## config.mk

```make
export PLATFORM = ihp-sg13g2
export DESIGN_NAME = uart_rx_engine
export DESIGN_NICKNAME = d
export VERILOG_FILES = /design/src/rtl/uart_pkg.sv /design/src/rtl/uart_bit_timer.sv /design/src/rtl/uart_rx_engine.sv
export SDC_FILE = /design/constraint.sdc
export NUM_CORES = 1
export LEC_CHECK = 0
export ABC_AREA = 1
export ABC_CLOCK_PERIOD_IN_PS = 2800
export BUFFER_PORTS_ARGS = -buffer_cell sg13g2_buf_2
export CORE_MARGIN = 25
export CORE_UTILIZATION = 55
export CTS_CLUSTER_SIZE = 8
export DETAILED_ROUTE_END_ITERATION = 12
export GPL_TIMING_DRIVEN = 1
export PLACE_DENSITY = 0.76
export SLEW_MARGIN = 40
export SYNTH_ARGS = -nofsm -noshare
export SYNTH_HDL_FRONTEND = slang
export SYNTH_SLANG_ARGS = --single-unit
```

## constraint.sdc

```tcl
create_clock -name clk -period 2.8 [get_ports clk]
set_clock_uncertainty 0.1 [all_clocks]
set_input_delay 0.28 -clock clk [delete_from_list [all_inputs] [get_ports clk]]
set_output_delay 0.28 -clock clk [all_outputs]
set_load 0.1 [all_outputs]
```

## src/rtl/uart_pkg.sv

```systemverilog
// rtl/uart_pkg.sv - shared UART states and frame constants
package uart_pkg;

    typedef enum logic [2:0] {
        IDLE   = 3'd0,
        START  = 3'd1,
        DATA   = 3'd2,
        PARITY = 3'd3,
        STOP   = 3'd4
    } uart_state_t;

    localparam int BT_MIN      = 4;
    localparam int DATA_BITS_7 = 7;
    localparam int DATA_BITS_8 = 8;

endpackage

```

## src/rtl/uart_bit_timer.sv

```systemverilog
// rtl/uart_bit_timer.sv - bit period counter with one-cycle done pulse
module uart_bit_timer #(
    parameter int W = 20
) (
    input  logic         clk,
    input  logic         reset_n,
    input  logic         load,
    input  logic         enable,
    input  logic [W-1:0] limit,
    output logic         done
);

    logic [W-1:0] r_cnt;
    logic         w_last;

    assign w_last = (r_cnt == limit - W'(1));
    assign done   = enable && !load && w_last;

    // The counter rewinds on done so the next bit period starts without a gap.
    always_ff @(posedge clk or negedge reset_n) begin
        if (!reset_n) begin
            r_cnt <= '0;
        end else if (load) begin
            r_cnt <= '0;
        end else if (enable) begin
            r_cnt <= w_last ? '0 : r_cnt + W'(1);
        end
    end

endmodule

```

## src/rtl/uart_rx_engine.sv

```systemverilog
// rtl/uart_rx_engine.sv - asynchronous serial frame receiver with error flags
module uart_rx_engine
    import uart_pkg::*;
#(
    parameter int BT_W = 20
) (
    input  logic            clk,
    input  logic            reset_n,
    input  logic            rx_sync,
    input  logic [BT_W-1:0] bit_time,
    input  logic            eight,
    input  logic            pen,
    input  logic            ohel,
    input  logic            rd_ack,
    output logic [7:0]      rdata,
    output logic            rxrdy,
    output logic            perr,
    output logic            ferr,
    output logic            ovf
);

    uart_state_t     r_state;
    uart_state_t     w_next;
    logic [BT_W-1:0] r_bt;
    logic            r_eight;
    logic            r_pen;
    logic            r_ohel;
    logic [7:0]      r_shift;
    logic [2:0]      r_bitcnt;
    logic            r_pbad;
    logic [7:0]      r_rdata;
    logic            r_rxrdy;
    logic            r_perr;
    logic            r_ferr;
    logic            r_ovf;

    logic            w_start;
    logic            w_done;
    logic            w_last_bit;
    logic [BT_W-1:0] w_limit;
    logic [BT_W-1:0] w_bt_clamped;
    logic [7:0]      w_data;

    assign w_start      = (r_state == IDLE) && !rx_sync;
    assign w_limit      = (r_state == START) ? (r_bt >> 1) : r_bt;
    assign w_bt_clamped = (bit_time < BT_W'(BT_MIN)) ? BT_W'(BT_MIN) : bit_time;
    assign w_last_bit   = (r_bitcnt == (r_eight ? 3'(DATA_BITS_8 - 1) : 3'(DATA_BITS_7 - 1)));
    // Bits enter from the MSB side, so a 7-bit frame sits in [7:1].
    assign w_data       = r_eight ? r_shift : {1'b0, r_shift[7:1]};

    uart_bit_timer #(.W(BT_W)) u_timer (
        .clk     (clk),
        .reset_n (reset_n),
        .load    (w_start),
        .enable  (r_state != IDLE),
        .limit   (w_limit),
        .done    (w_done)
    );

    always_ff @(posedge clk or negedge reset_n) begin
        if (!reset_n) begin
            r_state <= IDLE;
        end else begin
            r_state <= w_next;
        end
    end

    always_comb begin
        w_next = r_state;
        case (r_state)
            IDLE:    if (!rx_sync) w_next = START;
            START:   if (w_done) w_next = rx_sync ? IDLE : DATA;
            DATA:    if (w_done && w_last_bit) w_next = r_pen ? PARITY : STOP;
            PARITY:  if (w_done) w_next = STOP;
            STOP:    if (w_done) w_next = IDLE;
            default: w_next = IDLE;
        endcase
    end

    always_ff @(posedge clk or negedge reset_n) begin
        if (!reset_n) begin
            r_bt     <= BT_W'(BT_MIN);
            r_eight  <= 1'b0;
            r_pen    <= 1'b0;
            r_ohel   <= 1'b0;
            r_shift  <= '0;
            r_bitcnt <= '0;
            r_pbad   <= 1'b0;
        end else begin
            if (w_start) begin
                r_bt    <= w_bt_clamped;
                r_eight <= eight;
                r_pen   <= pen;
                r_ohel  <= ohel;
                r_pbad  <= 1'b0;
            end
            if (r_state == START && w_done) begin
                r_bitcnt <= '0;
            end
            if (r_state == DATA && w_done) begin
                r_shift  <= {rx_sync, r_shift[7:1]};
                r_bitcnt <= r_bitcnt + 3'd1;
            end
            if (r_state == PARITY && w_done) begin
                r_pbad <= (rx_sync != (^w_data ^ r_ohel));
            end
        end
    end

    // A completing frame outranks a simultaneous acknowledge.
    always_ff @(posedge clk or negedge reset_n) begin
        if (!reset_n) begin
            r_rdata <= '0;
            r_rxrdy <= 1'b0;
            r_perr  <= 1'b0;
            r_ferr  <= 1'b0;
            r_ovf   <= 1'b0;
        end else if (r_state == STOP && w_done) begin
            r_rdata <= w_data;
            r_rxrdy <= 1'b1;
            r_perr  <= r_pen & r_pbad;
            r_ferr  <= ~rx_sync;
            r_ovf   <= r_rxrdy & ~rd_ack;
        end else if (rd_ack && r_rxrdy) begin
            r_rxrdy <= 1'b0;
            r_perr  <= 1'b0;
            r_ferr  <= 1'b0;
            r_ovf   <= 1'b0;
        end
    end

    assign rdata = r_rdata;
    assign rxrdy = r_rxrdy;
    assign perr  = r_perr;
    assign ferr  = r_ferr;
    assign ovf   = r_ovf;

endmodule
```

======== Yosys cells after proc, flatten, opt, wreduce, memory -nomap -nowiden ========
Index checks and enable logic that the tools add are counted.
word-level totals
  register bits ........................... 70
  bits in latches ......................... 0
  bits in writable memories ............... 0
  memory bits (read-only) ................. 0
  input bits .............................. 27
  output and inout port bits .............. 12
  logic and storage cells ................. 78
  memories kept ........................... 0
cells by class
  add/sub/neg operators ................... 3
  $mul .................................... 0
  divide/modulo/power cells ............... 0
  $lt $le $gt $ge ......................... 1
  eq/ne operators ......................... 12
  shift-type cells ........................ 0
  multiplexer cells ....................... 24
  bitwise logic cells ..................... 5
  reductions and logical operators ........ 19
operators with widths
  operator                                                                count
  20-bit 2-to-1 mux                                                       5
  3-bit 2-to-1 mux                                                        8
  20-bit by 1-bit adder with 20-bit output (second input constant)        1
  20-bit equality test                                                    1
  20-bit by 3-bit < comparator with 1-bit output (second input constant)  1
  20-bit by 1-bit subtractor with 20-bit output (second input constant)   1
  3-bit case mux with 5 select lines                                      1
  2-bit inequality test (second input constant)                           5
  1-bit logical AND                                                       9
  1-bit 2-to-1 mux                                                        8
  8-bit 2-to-1 mux                                                        1
  2-bit nonzero test                                                      4
  8-bit parity                                                            1
  3-bit by 2-bit equality test with 1-bit output (second input constant)  2
  5-bit AND reduction                                                     1
  3-bit by 1-bit adder with 3-bit output (second input constant)          1
  3-bit by 1-bit equality test with 1-bit output (second input constant)  1
  3-bit equality test                                                     1
  3-bit equality test (second input constant)                             1
  3-bit zero test                                                         1
  3-bit nonzero test                                                      1
  1-bit AND                                                               2
  1-bit zero test                                                         2
  2-bit 2-to-1 mux                                                        1
  3 further kinds                                                         4

======== Logic depth before layout (Yosys ltp) ========
Gate-level depths: netlist of run 1.
  word-level depth ........................ 8
  depth in mapped cells ................... 32
  mapped depth without buffers ............ 32

======== Cells and area by module ========
A second synthesis of run 1 with hierarchy kept.
second synthesis, totals
  cell total of the unflattened synthesis .. 539
  area, all modules ....................... 7720.3 um^2
modules (own cells, without submodules)
  module          instances  cells each  area each (um^2)  sequential area each (um^2)
  uart_rx_engine  1          305         4655.8            2449.4
  uart_bit_timer  1          234         3064.5            979.8

======== Worst setup path after synthesis of run 1 ========
No wires, ideal clock.
  path type ............................... flip-flop to flip-flop
  start point ............................. reg r_state[1]
  end point ............................... reg r_ferr (netlist: ferr)
  setup time .............................. 0.123 ns
  arrival ................................. 2.368 ns
  data required time ...................... 2.577 ns
  path slack .............................. 0.209 ns
  stages on the path, launching flop included .. 20
  buffers on the path ..................... 4
  clock period less this slack ............ 2.591 ns
  cell sequence ........................... dfrbpq_1 nor2_2 nand2_2 buf_8 buf_8 o21ai_1 nand4_1 nor3_2 nand4_1 nor3_2 nand4_1 nor3_2 nand3_1 xnor2_1 nor2b_1 nand3_1 buf_2 buf_8 nand3_1 nand2_1
on the way
  cells in the longest elaborated chain, start to end .. 7
  elaborated cells on any way between the ends .. 14
  those cells by class .................... add/sub: 1; eq/ne: 3; mux: 2; reduce/logical: 8
ends and longest elaborated chain
  what                                                                                      RTL line                                    text
  from (decl)                                                                               uart_rx_engine.sv:22                        uart_state_t r_state;
  from (signal assigned)                                                                    uart_rx_engine.sv:64                        r_state <= w_next;
  3-bit by 1-bit equality test with 1-bit output / 3-bit zero test (equally long branches)  uart_rx_engine.sv:45, uart_rx_engine.sv:44
  20-bit 2-to-1 mux / 1-bit logical AND (equally long branches)                             uart_rx_engine.sv:45, uart_rx_engine.sv:44
  20-bit by 1-bit subtractor with 20-bit output / 1-bit zero test (equally long branches)   uart_bit_timer.sv:16, uart_bit_timer.sv:17
  20-bit equality test / 1-bit logical AND (equally long branches)                          uart_bit_timer.sv:16, uart_bit_timer.sv:17
  1-bit logical AND                                                                         uart_bit_timer.sv:17                        assign done = enable && !load && w_last;
  1-bit logical AND *                                                                       uart_rx_engine.sv:118                       end else if (r_state == STOP && w_done) begin
  1-bit 2-to-1 mux / 2-bit nonzero test (equally long branches)                             n/a
  to (signal assigned)                                                                      uart_rx_engine.sv:122                       r_ferr <= ~rx_sync;
  to (decl)                                                                                 uart_rx_engine.sv:34                        logic r_ferr;
Every way passes the cells marked *; elsewhere a longest branch is shown, timed or not.
A chain may end at the register's enable or synchronous reset.

======== Worst setup path in the final report of run 1 ========
  start point ............................. reg r_state[1]
  end point ............................... reg r_state[2]
on the way
  cells in the longest elaborated chain, start to end .. 8
  elaborated cells on any way between the ends .. 21
  those cells by class .................... add/sub: 1; eq/ne: 10; mux: 2; reduce/logical: 8
ends and longest elaborated chain
  what                                                                                      RTL line                                                          text
  3-bit by 1-bit equality test with 1-bit output / 3-bit zero test (equally long branches)  uart_rx_engine.sv:45, uart_rx_engine.sv:70, uart_rx_engine.sv:44
  20-bit 2-to-1 mux / 1-bit logical AND (equally long branches)                             uart_rx_engine.sv:45, uart_rx_engine.sv:44
  20-bit by 1-bit subtractor with 20-bit output / 1-bit zero test (equally long branches)   uart_bit_timer.sv:16, uart_bit_timer.sv:17
  20-bit equality test / 1-bit logical AND (equally long branches)                          uart_bit_timer.sv:16, uart_bit_timer.sv:17
  1-bit logical AND                                                                         uart_bit_timer.sv:17
  1-bit logical AND                                                                         uart_rx_engine.sv:73                                              DATA: if (w_done && w_last_bit) w_next = r_pen ? PARITY : STOP;
  2-bit inequality test (no source line)                                                    n/a
  5-bit AND reduction (no source line)                                                      n/a
Parallel ways exist; a longest one is shown, timed or not.

==> impl_metrics.yaml, run 1 <==
synth:
  syn_avg_cell_area_um2: 13.6
  syn_nets: 609
  ys_ff_latch: 70
  ys_seq_area_share_pct: 43.4
  synthCells: 582
  synth_flop_cell: "dfrbpq_1"
  yosysWarnings: 1
  syn_area_um2: 7900
  ys_types: 27
clock_tree:
  clock_sinks: 70
  clock_latency_ns: 0.33
  cts_tree: "built"
  cts_inserted_buffers: 17
  root_buffer: "buf_4"
  ctsLongestPathBuffers: 2
  htreeDepth: 4
  clk_pin_slew_worst_paths_ns: 0.03
sta:
  fin_crit_sh_pct: 101
  finalSetupViolCount: 5
  drv_slew: 0
  grt_setup_unrepaired: "true"
  setup_ws_ns: -0.0397
  final_hold_viol_count: 0
  fmax_mhz: 352
  slew_headroom_pct: 82.9
  worst_pin_slew_ns: 0.429
  period_minus_slack_ns: 2.84
  worst_hold_slack_ns: 0.0235
  drv_fanout: 1
worst_setup_path:
  startpoint_type: "flop"
  critPathMaxStageDelay_ns: 0.20
  cp.required_ns: 2.91
  end_kind: "flop"
  cp_cell_sequence: "nor2_2 -> nand2_2 -> buf_8 -> o21ai_1 -> nand4_1 -> nor3_2 -> nand4_1 -> nor3_2 -> nand4_1 -> nor3_2 -> nand3_1 -> xnor2_1 -> buf_1 -> nand4_1 -> buf_4 -> nand2_2 -> nand3_1 -> nand2_2"
  crit_fanout: 8
  cp_common_cell: "nand4_1"
  critPathKind: "reg -> reg"
  cpMaxStageDelayCell: "dfrbpq_2"
  crit_arrival_ns: 2.95
power:
  power_switching_w: 0.00131
  combinationalPowerShare_pct: 39.1
  p_leak_nw: 344
  p_per_area_nw_per_um2: 433
  power_w: 0.00403
  clock_power_share_pct: 17.8
  ir_drop_mv: 8.11
  intPower_w: 0.00272
  seqPwrFrac_pct: 43.1
  netSwitchingFraction_pct: 32.5
layout:
  final_common_cell: "nand2_1"
  synthToLayoutAreaGrowth_pct: 18.0
  multi_input_area_um2: 3850
  n_antenna_cell: 0
  stdcell_count: 700
  layout.area.seq_um2: 3440
  fin_nets: 719
  final_layout_size_suffix_gt1_share_pct: 17.7
  fillCellCount: 703
  mostFrequentLayoutCells: "nand2_1 (147), inv_1 (82), o21ai_1 (71)"
floorplanning:
  fp.dieW_um: 170
  io_pins: 39
  start_util_pct: 56.6
  die_h_um: 170
  rows: 31
  num_tap_cells: 0
  coreArea_um2: 13900
  die_area_um2: 28800
min_path:
  hold_class: "in -> reg"
placed_design:
  dp.cells: 649
  dp_hpwl_mm: 10.9
  io_buffers: 38
  gp_congestion: 0.504
detailed_routing:
  ant_nets: 0
  drc_errors: 0
  via_count: 3979
  drtIter0Drc: 231
  routed.top_layer: "Metal4"
  routedWlPerCell_um: 20.3
  via_per_inst: 5.68
  wl_metal4_um: 389
  drtPass1Iterations: 4
  metal3_length_mm: 5.89
  wl_metal2_mm: 7.93
  routed_wl_mm: 14.2
run_status:
  outcome: "complete, but fails checks"
  violations: "fanout limit, setup timing"
flow_run:
  cap_violations: 0
grt:
  grt_pass1_vias: 3896
  grt_max_degree: 17
  antenna_found_initial: 0
  gr-total-overflow: 0
  grt_pass1_wl_mm: 22.9
  grtUsageTotal_pct: 6.74
-- cell type report --
class / instances / share of cell area [%]
multi-input combinational: 414 / 41.3
sequential: 70 / 36.9
timing repair buffer: 113 / 12.3
inverter: 76 / 4.67
clock buffer: 17 / 4.20
clock inverter: 10 / 0.584
-- logic make-up (layout without fill, tap and decap cells) --
kind of cell / after synthesis / after routing / share of synthesized area, %
AND/OR/NAND/NOR: 290 / 290 / 29.9
buffers and inverters: 98 / 216 / 9.19
AO/OA/AOI/OAI: 83 / 83 / 9.53
flip-flops: 70 / 70 / 43.4
XOR/XNOR: 31 / 31 / 5.70
multiplexers: 10 / 10 / 2.30
-- worst paths after layout --
path	startpoint	end	slack, ns	depth (start not counted)
setup / recovery	r_state[1]	r_state[2]	-0.04	18
hold / removal	bit_time[0]	r_bt[0]	0.02	3
setup reg to reg	r_state[1]	r_state[2]	-0.04	18
hold reg to reg	rdata[3]	rdata[3]	0.19	2
max in group asynchronous	reset_n	perr	1.75	4
min in group asynchronous	reset_n	u_timer.r_cnt[15]	0.08	1
-- through the flow --
stage	TNS, ns	cell area, µm²	setup WS [ns]	utilization (%)
6_report	-0.0644	9320	-0.0397	66.8
5_1_grt	-8.29	9320	-0.250	66.8
4_1_cts	0	8860	0.0495	63.5
3_5_place_dp	-0.0925	8360	-0.0195	59.9
3_3_place_gp	0	8360	0.111	59.9
2_1_floorplan	0	7900	0.209	-
-- cells in the mapped netlist, types with 2 or more instances --
cell      number  area share, %
xnor2_1       27            5.0
nand2_2        6           0.83
buf_1         12            1.1
xor2_1         4           0.74
mux2_1        10            2.3
nor2_1        35            3.2
dfrbpq_1      70             43
nand2_1      159             15
nand2b_1       6           0.69
nor3_1         6           0.69
buf_2          2           0.23
buf_8          5            1.5
nor3_2         5            1.0
nor2_2         2           0.28
nor2b_1        3           0.34
nand3_1       55            6.3
inv_1         74            5.1
o21ai_1       71            8.2
a21oi_1       12            1.4
buf_4          2           0.37
nor4_1         3           0.41
nand4_1        8            1.1
-- metal layers --
layer | GRT usage (%) | up-vias
Metal1 | - | 2153
Metal2 | 17.4 | 1740
Metal5 | 0 | -
Metal3 | 10.4 | 86
Metal4 | 0 | 0
-- sequential cells by signal, indices dropped and copies added (netlist names) --
register and count:
r_bt 20, r_eight 1, r_ohel 1, rdata 8, u_timer.r_cnt 20, r_pbad 1, perr 1, rxrdy 1
r_shift 8, r_pen 1, r_state 3, r_bitcnt 3, ferr 1, ovf 1
-- timing repair --
item                                   CTS  global route
setup endpoints to repair               15            47
cloned                                   0             0
hold buffers                             1             0
setup buffers                            3            20
pin swaps                                3            27
resized for setup                        1            60
endpoints found under the hold margin    1             0
-- power by group through the flow --
stage	logic (W)	clock network (W)	registers, W
5_1_grt	0.00177	0.000777	0.00176
4_1_cts	0.00147	0.000731	0.00173
3_5_place_dp	0.00145	0	0.00175
3_3_place_gp	0.00140	0	0.00174
2_1_floorplan	0.00114	0	0.00171
6_report	0.00158	0.000718	0.00174
-- critical path, delay by kind of cell (launching register included) --
family                 cells  cell delay, ns
buffers and inverters      3            0.37
flip-flops                 1            0.20
XOR/XNOR                   1            0.15
AND/OR/NAND/NOR           13            1.77
AO/OA/AOI/OAI              1            0.13
Power figures use the tool's default switching activity.
==> inputs of run 2 (changes only) <==
SYNTH_HIERARCHICAL = 1   (was not set)
==> run 2 against run 1 <==
Compared with the run above: the flow still finishes with violations (fanout limit, setup timing); critical path depth rose by 3; combinational power fell by 12%; die area fell by 1.6%; via count fell by 4.6%; hold slack got worse by 0.0060 ns; total power fell by 3.2%; worst setup slack got worse by 0.061 ns; global-route usage rose by 0.31 points; final area rose by 0.88%; largest power group unchanged.
==> impl_metrics.yaml, run 2 <==
run_status:
  violations: "fanout limit, setup timing"
  outcome: "complete, but fails checks"
placed_design:
  dp_hpwl_mm: 11.1
  placed_area_um2: 8530
  dp.cells: 631
  io_buffers: 38
  gp_congestion: 0.522
detailed_routing:
  routedWlPerCell_um: 21.3
  drtIter0Drc: 281
  via_per_inst: 5.55
  routed_wl_mm: 14.5
  ant_nets: 0
  via_count: 3794
  drc_errors: 0
  drtPass1Iterations: 4
layout:
  final_core_util_pct: 70.5
  final_layout_size_suffix_gt1_share_pct: 21.1
  largestRegisters: "r_bt x20, u_timer/r_cnt x20"
  synthToLayoutAreaGrowth_pct: 21.8
  fin_area_um2: 9400
  mostFrequentLayoutCells: "nand2_1 (127), buf_1 (81), inv_1 (76)"
  final_common_cell: "nand2_1"
  n_antenna_cell: 0
  fin_nets: 698
  stdcell_count: 684
  fillCellCount: 635
flow_run:
  cap_violations: 0
power:
  intPower_w: 0.00269
  power_switching_w: 0.00121
  netSwitchingFraction_pct: 31.1
  p_leak_nw: 304
  clock_power_share_pct: 19.3
  p_per_area_nw_per_um2: 415
  combinationalPowerShare_pct: 35.6
  seqPwrFrac_pct: 45.1
  ir_drop_mv: 5.35
  power_w: 0.00391
worst_setup_path:
  crit_fanout: 7
  setup.worst_path.start: "r_state[0]"
  reg2reg_slack_ns: -0.10
  rr_endpoint: "r_shift[6]"
  critPathMaxStageDelay_ns: 0.20
  cp.required_ns: 2.90
  startpoint_type: "flop"
  cp_common_cell: "nor3_2"
  r2r_cells: 21
  end_kind: "flop"
  critPathKind: "reg -> reg"
  r2r-start: "r_state[0]"
  cp_cell_sequence: "inv_4 -> nor3_2 -> buf_8 -> o21ai_1 -> inv_1 -> nand4_1 -> nor3_2 -> nand4_1 -> nor3_2 -> nand4_1 -> nor3_2 -> nand3_1 -> xnor2_1 -> nand3_1 -> nor3_2 -> buf_1 -> nand2_2 -> buf_8 -> buf_8 -> nand2_1 -> o21ai_1"
  cpMaxStageDelayCell: "dfrbpq_2"
  crit_arrival_ns: 3.00
sta:
  fin_crit_sh_pct: 104
  setup_ws_ns: -0.101
  period_minus_slack_ns: 2.90
  finalSetupViolCount: 26
  drv_fanout: 1
  worst_hold_slack_ns: 0.0175
  drv_slew: 0
  worst_pin_slew_ns: 0.301
  grt_setup_unrepaired: "true"
  slew_headroom_pct: 88.0
  final_hold_viol_count: 0
  fmax_mhz: 345
min_path:
  hold_class: "in -> reg"
  min-delay-start: "eight"
  hold_end: "r_eight"
  min_delay_path_depth: 3
floorplanning:
  num_tap_cells: 0
  die_area_um2: 28400
  start_util_pct: 57.9
  io_pins: 39
  fp.dieW_um: 168
  die_h_um: 168
  rows: 30
  coreArea_um2: 13300
synth:
  ys_top_cells_by_area: "dfrbpq_1 (44%), nand2_1 (13%), o21ai_1 (6.7%)"
  synth_flop_cell: "dfrbpq_1"
  yosysWarnings: 4
  synth_common_cells: "nand2_1 (137), dfrbpq_1 (70), inv_1 (70)"
  ys_ff_latch: 70
  synthCells: 539
  yosys.area.top_type_share_pct: 44.4
  yosys.area.top_type: "dfrbpq_1"
  synth_most_common_cell: "nand2_1"
  syn_area_um2: 7720
  syn_avg_cell_area_um2: 14.3
  ys_seq_area_share_pct: 44.4
  syn_nets: 566
  ys_types: 32
clock_tree:
  cts_inserted_buffers: 17
  root_buffer: "buf_4"
  ctsLongestPathBuffers: 2
  cts_tree: "built"
  clk_pin_slew_worst_paths_ns: 0.03
  clock_latency_ns: 0.33
  holdBufCountCts: 0
  htreeDepth: 4
  clock_sinks: 70
grt:
  gr-usage-metal4_pct: 0
  gr-total-overflow: 0
  grt_pass1_wl_mm: 23.3
  grt_pass1_vias: 3804
  gr-usage-metal2_pct: 18.0
  grtUsageTotal_pct: 7.05
  grt_max_degree: 17
  antenna_found_initial: 0
  use_metal3_pct: 11.0
  gr-max-usage-layer: "Metal2"
run 2: how the worst max path moves through the flow:
stage,end,slack (ns)
detailed placement,r_bitcnt[2],-0.1
CTS,r_bitcnt[2],-0.05
floorplan,rdata[4],-0.13
finish,r_shift[6],-0.10
global placement,r_bitcnt[2],0.007
global route,r_bitcnt[2],-0.35
run 2: cell families after synthesis:
| kind of cell | Yosys count | share of synthesized area (%) |
|---|---|---|
| and+or+nand+nor | 258 | 29.6 |
| buffers and inverters | 91 | 7.87 |
| AOI/OAI and AO/OA | 73 | 8.84 |
| DFF | 70 | 44.4 |
| xor gates and xnor gates | 38 | 7.14 |
| muxes | 9 | 2.12 |
run 2: cell type report:
cell class	instances	area, µm²	area share, %
clock buffer	22	428	4.55
clock inverter	10	54.4	0.579
inverter	75	443	4.71
multi-input combinational	378	3790	40.3
sequential	70	3430	36.5
timing repair buffer	129	1250	13.3
run 2: layer usage:
| metal | routed length (µm) | up-vias | part of all wire (%) |
|---|---|---|---|
| Metal4 | 409 | 0 | 2.8 |
| Metal5 | 0 | - | 0 |
| Metal3 | 6110 | 60 | 42 |
| Metal2 | 8020 | 1678 | 55 |
| Metal1 | - | 2056 | - |
run 2: timing repair:
| item | in CTS | in global routing |
|---|---|---|
| gates resized for setup | 9 | 29 |
| pin swaps | 5 | 8 |
| endpoints found under the hold margin | 0 | 0 |
| setup endpoints to repair | 26 | 47 |
| setup buffers | 10 | 14 |
run 2: worst max-delay path: cells and delay by family (launching register included):
kind	cells	cell delay, ns
compound gates	2	0.16
xor+xnor	1	0.12
buf+inv	6	0.52
flops	1	0.20
simple gates	12	1.68
run 2: power by group through the flow:
stage	Clock (W)	Sequential (W)	Combinational [W]
global route	0.000810	0.00178	0.00157
finish	0.000753	0.00176	0.00139
global placement	0	0.00177	0.00126
floorplan	0	0.00175	0.000991
CTS	0.000766	0.00176	0.00134
detailed placement	0	0.00177	0.00130
run 2: stage by stage:
step                      TNS [ns]  setup WS (ns)
after floorplan              -1.34         -0.126
after global placement           0        0.00707
after detailed placement     -1.19        -0.0974
after CTS                   -0.459        -0.0458
after global routing         -8.93         -0.348
final                        -1.36         -0.101
==> inputs of run 3 (changes only) <==
SETUP_SLACK_MARGIN = 0.1   (was not set)
==> run 3 against run 2 <==
Compared with the run above: the run still ends with fanout limit, setup timing unresolved; flip-flop and latch count unchanged; clock-buffer cell count down 5; utilization up 0.054 points; critical path type unchanged.
==> impl_metrics.yaml, run 3 (same netlist as run 2, synthesis figures left out) <==
placed_design:
  io_buffers: 38
  gp_congestion: 0.529
  pre_cts_ws_ns: -0.107
  dp_hpwl_mm: 11.4
layout:
  final_common_cell: "nand2_1"
  final_layout_size_suffix_gt1_share_pct: 21.2
  mostFrequentLayoutCells: "nand2_1 (131), inv_1 (76), buf_1 (73)"
  largestRegisters: "r_bt x20, u_timer/r_cnt x20"
  fillCellCount: 637
  n_antenna_cell: 0
  synthToLayoutAreaGrowth_pct: 21.9
  fin_nets: 707
floorplanning:
  die_area_um2: 28400
  io_pins: 39
  die_h_um: 168
  start_util_pct: 57.9
  fp.dieW_um: 168
  rows: 30
  num_tap_cells: 0
  coreArea_um2: 13300
detailed_routing:
  metal3_length_mm: 6.15
  routedWlPerCell_um: 21.3
  drtIter0Drc: 185
  ant_nets: 0
  drtPass1Iterations: 4
  via_count: 3902
  wl_metal2_mm: 7.79
  wl_metal4_um: 709
  routed.top_layer: "Metal4"
  routed_wl_mm: 14.6
  via_per_inst: 5.67
  drc_errors: 0
clock_tree:
  htreeDepth: 4
  cts_inserted_buffers: 17
  clk_pin_slew_worst_paths_ns: 0.03
  cts_tree: "built"
  clock_sinks: 70
  ctsLongestPathBuffers: 2
  root_buffer: "buf_4"
  clock_latency_ns: 0.33
sta:
  fin_crit_sh_pct: 104
  finalSetupViolCount: 27
  slew_headroom_pct: 88.2
  drv_fanout: 1
  fmax_mhz: 344
  setup_ws_ns: -0.110
  period_minus_slack_ns: 2.91
  grt_setup_unrepaired: "true"
  worst_pin_slew_ns: 0.297
  finalSetupTns_ns: -1.80
  final_hold_viol_count: 0
  drv_slew: 0
min_path:
  min_delay_path_depth: 3
  hold_class: "in -> reg"
  hold_end: "r_bt[1]"
  min-delay-start: "bit_time[1]"
grt:
  antenna_found_initial: 0
  grt_pass1_wl_mm: 23.2
  grt_max_degree: 17
  grt_pass1_vias: 3837
  gr-total-overflow: 0
  grtUsageTotal_pct: 7.10
run_status:
  violations: "fanout limit, setup timing"
  outcome: "complete, but fails checks"
worst_setup_path:
  rr_endpoint: "rdata[5]"
  startpoint_type: "flop"
  cp.required_ns: 2.91
  end_kind: "flop"
  r2r_cells: 22
  reg2reg_slack_ns: -0.11
  crit_arrival_ns: 3.02
  r2r-start: "r_state[0]"
  crit_fanout: 4
  critPathKind: "reg -> reg"
power:
  ir_drop_mv: 4.70
  p_leak_nw: 306
  p_per_area_nw_per_um2: 413
flow_run:
  cap_violations: 0
-- run 3: power breakdown --
group          switching [W]  total [W]  internal, W
combinational       0.000824    0.00140     0.000579
sequential         0.0000916    0.00176      0.00167
clock               0.000283   0.000724     0.000441
total                0.00120    0.00389      0.00269
-- run 3: layout make-up --
class / count / area [µm²] / share of cell area (%)
flip-flops and latches: 70 / 3430 / 36.5
inverters: 75 / 443 / 4.70
repair buffers: 138 / 1310 / 13.9
multi-input cells: 378 / 3770 / 40.1
clock inverters: 10 / 54.4 / 0.578
clock buffers: 17 / 392 / 4.17
-- run 3: routing by layer --
layer   up-vias  GRT usage [%]
Metal5        -              0
Metal4        0          0.237
Metal3      106           10.8
Metal2     1721           18.2
Metal1     2075              -
-- run 3: how the worst max path moves through the flow --
stage	startpoint	to	slack, ns	cells after the start
finish	r_state[0]	rdata[5]	-0.11	22
detailed placement	r_state[0]	r_bitcnt[2]	-0.11	22
floorplan	r_state[0]	rdata[4]	-0.13	19
global placement	r_state[0]	r_state[0]	0.03	21
global route	r_state[0]	r_bitcnt[2]	-0.40	27
CTS	r_state[0]	r_bitcnt[2]	-0.06	28
-- run 3: repair_timing --
action,in CTS,in global routing
pin swaps,21,18
setup buffers,17,7
cloned,0,0
setup endpoints to repair,39,47
hold endpoints to repair,0,5
hold buffers,0,5
resized for setup,12,23
-- run 3: metrics by stage --
stage	hold slack, ns	std cells	utilization (%)	area, µm²	total power (W)
final	0.0271	688	70.6	9410	0.00389
after global placement	0.186	632	63.7	8490	0.00302
after floorplan	0.174	539	-	7800	0.00275
after CTS	0.00575	676	68.3	9100	0.00386
after global routing	0.000284	688	70.6	9410	0.00412
after detailed placement	0.189	632	63.7	8490	0.00308
-- run 3: worst max-delay path: stages (launching register included) --
cell and delay (ns):
dfrbpq_2 0.20, inv_4 0.03, nor3_2 0.14, buf_2 0.14, o21ai_1 0.09, inv_1 0.07
nand4_1 0.15, buf_1 0.11, nor3_2 0.08, nand4_1 0.15, nor3_2 0.14, nand3_1 0.16
buf_2 0.12, nand2_1 0.04, nand2_1 0.06, xnor2_1 0.11, nor3_2 0.10, nand3_1 0.12
nor3_2 0.17, nand2_2 0.08, nor2b_2 0.15, buf_2 0.14, mux2_1 0.16
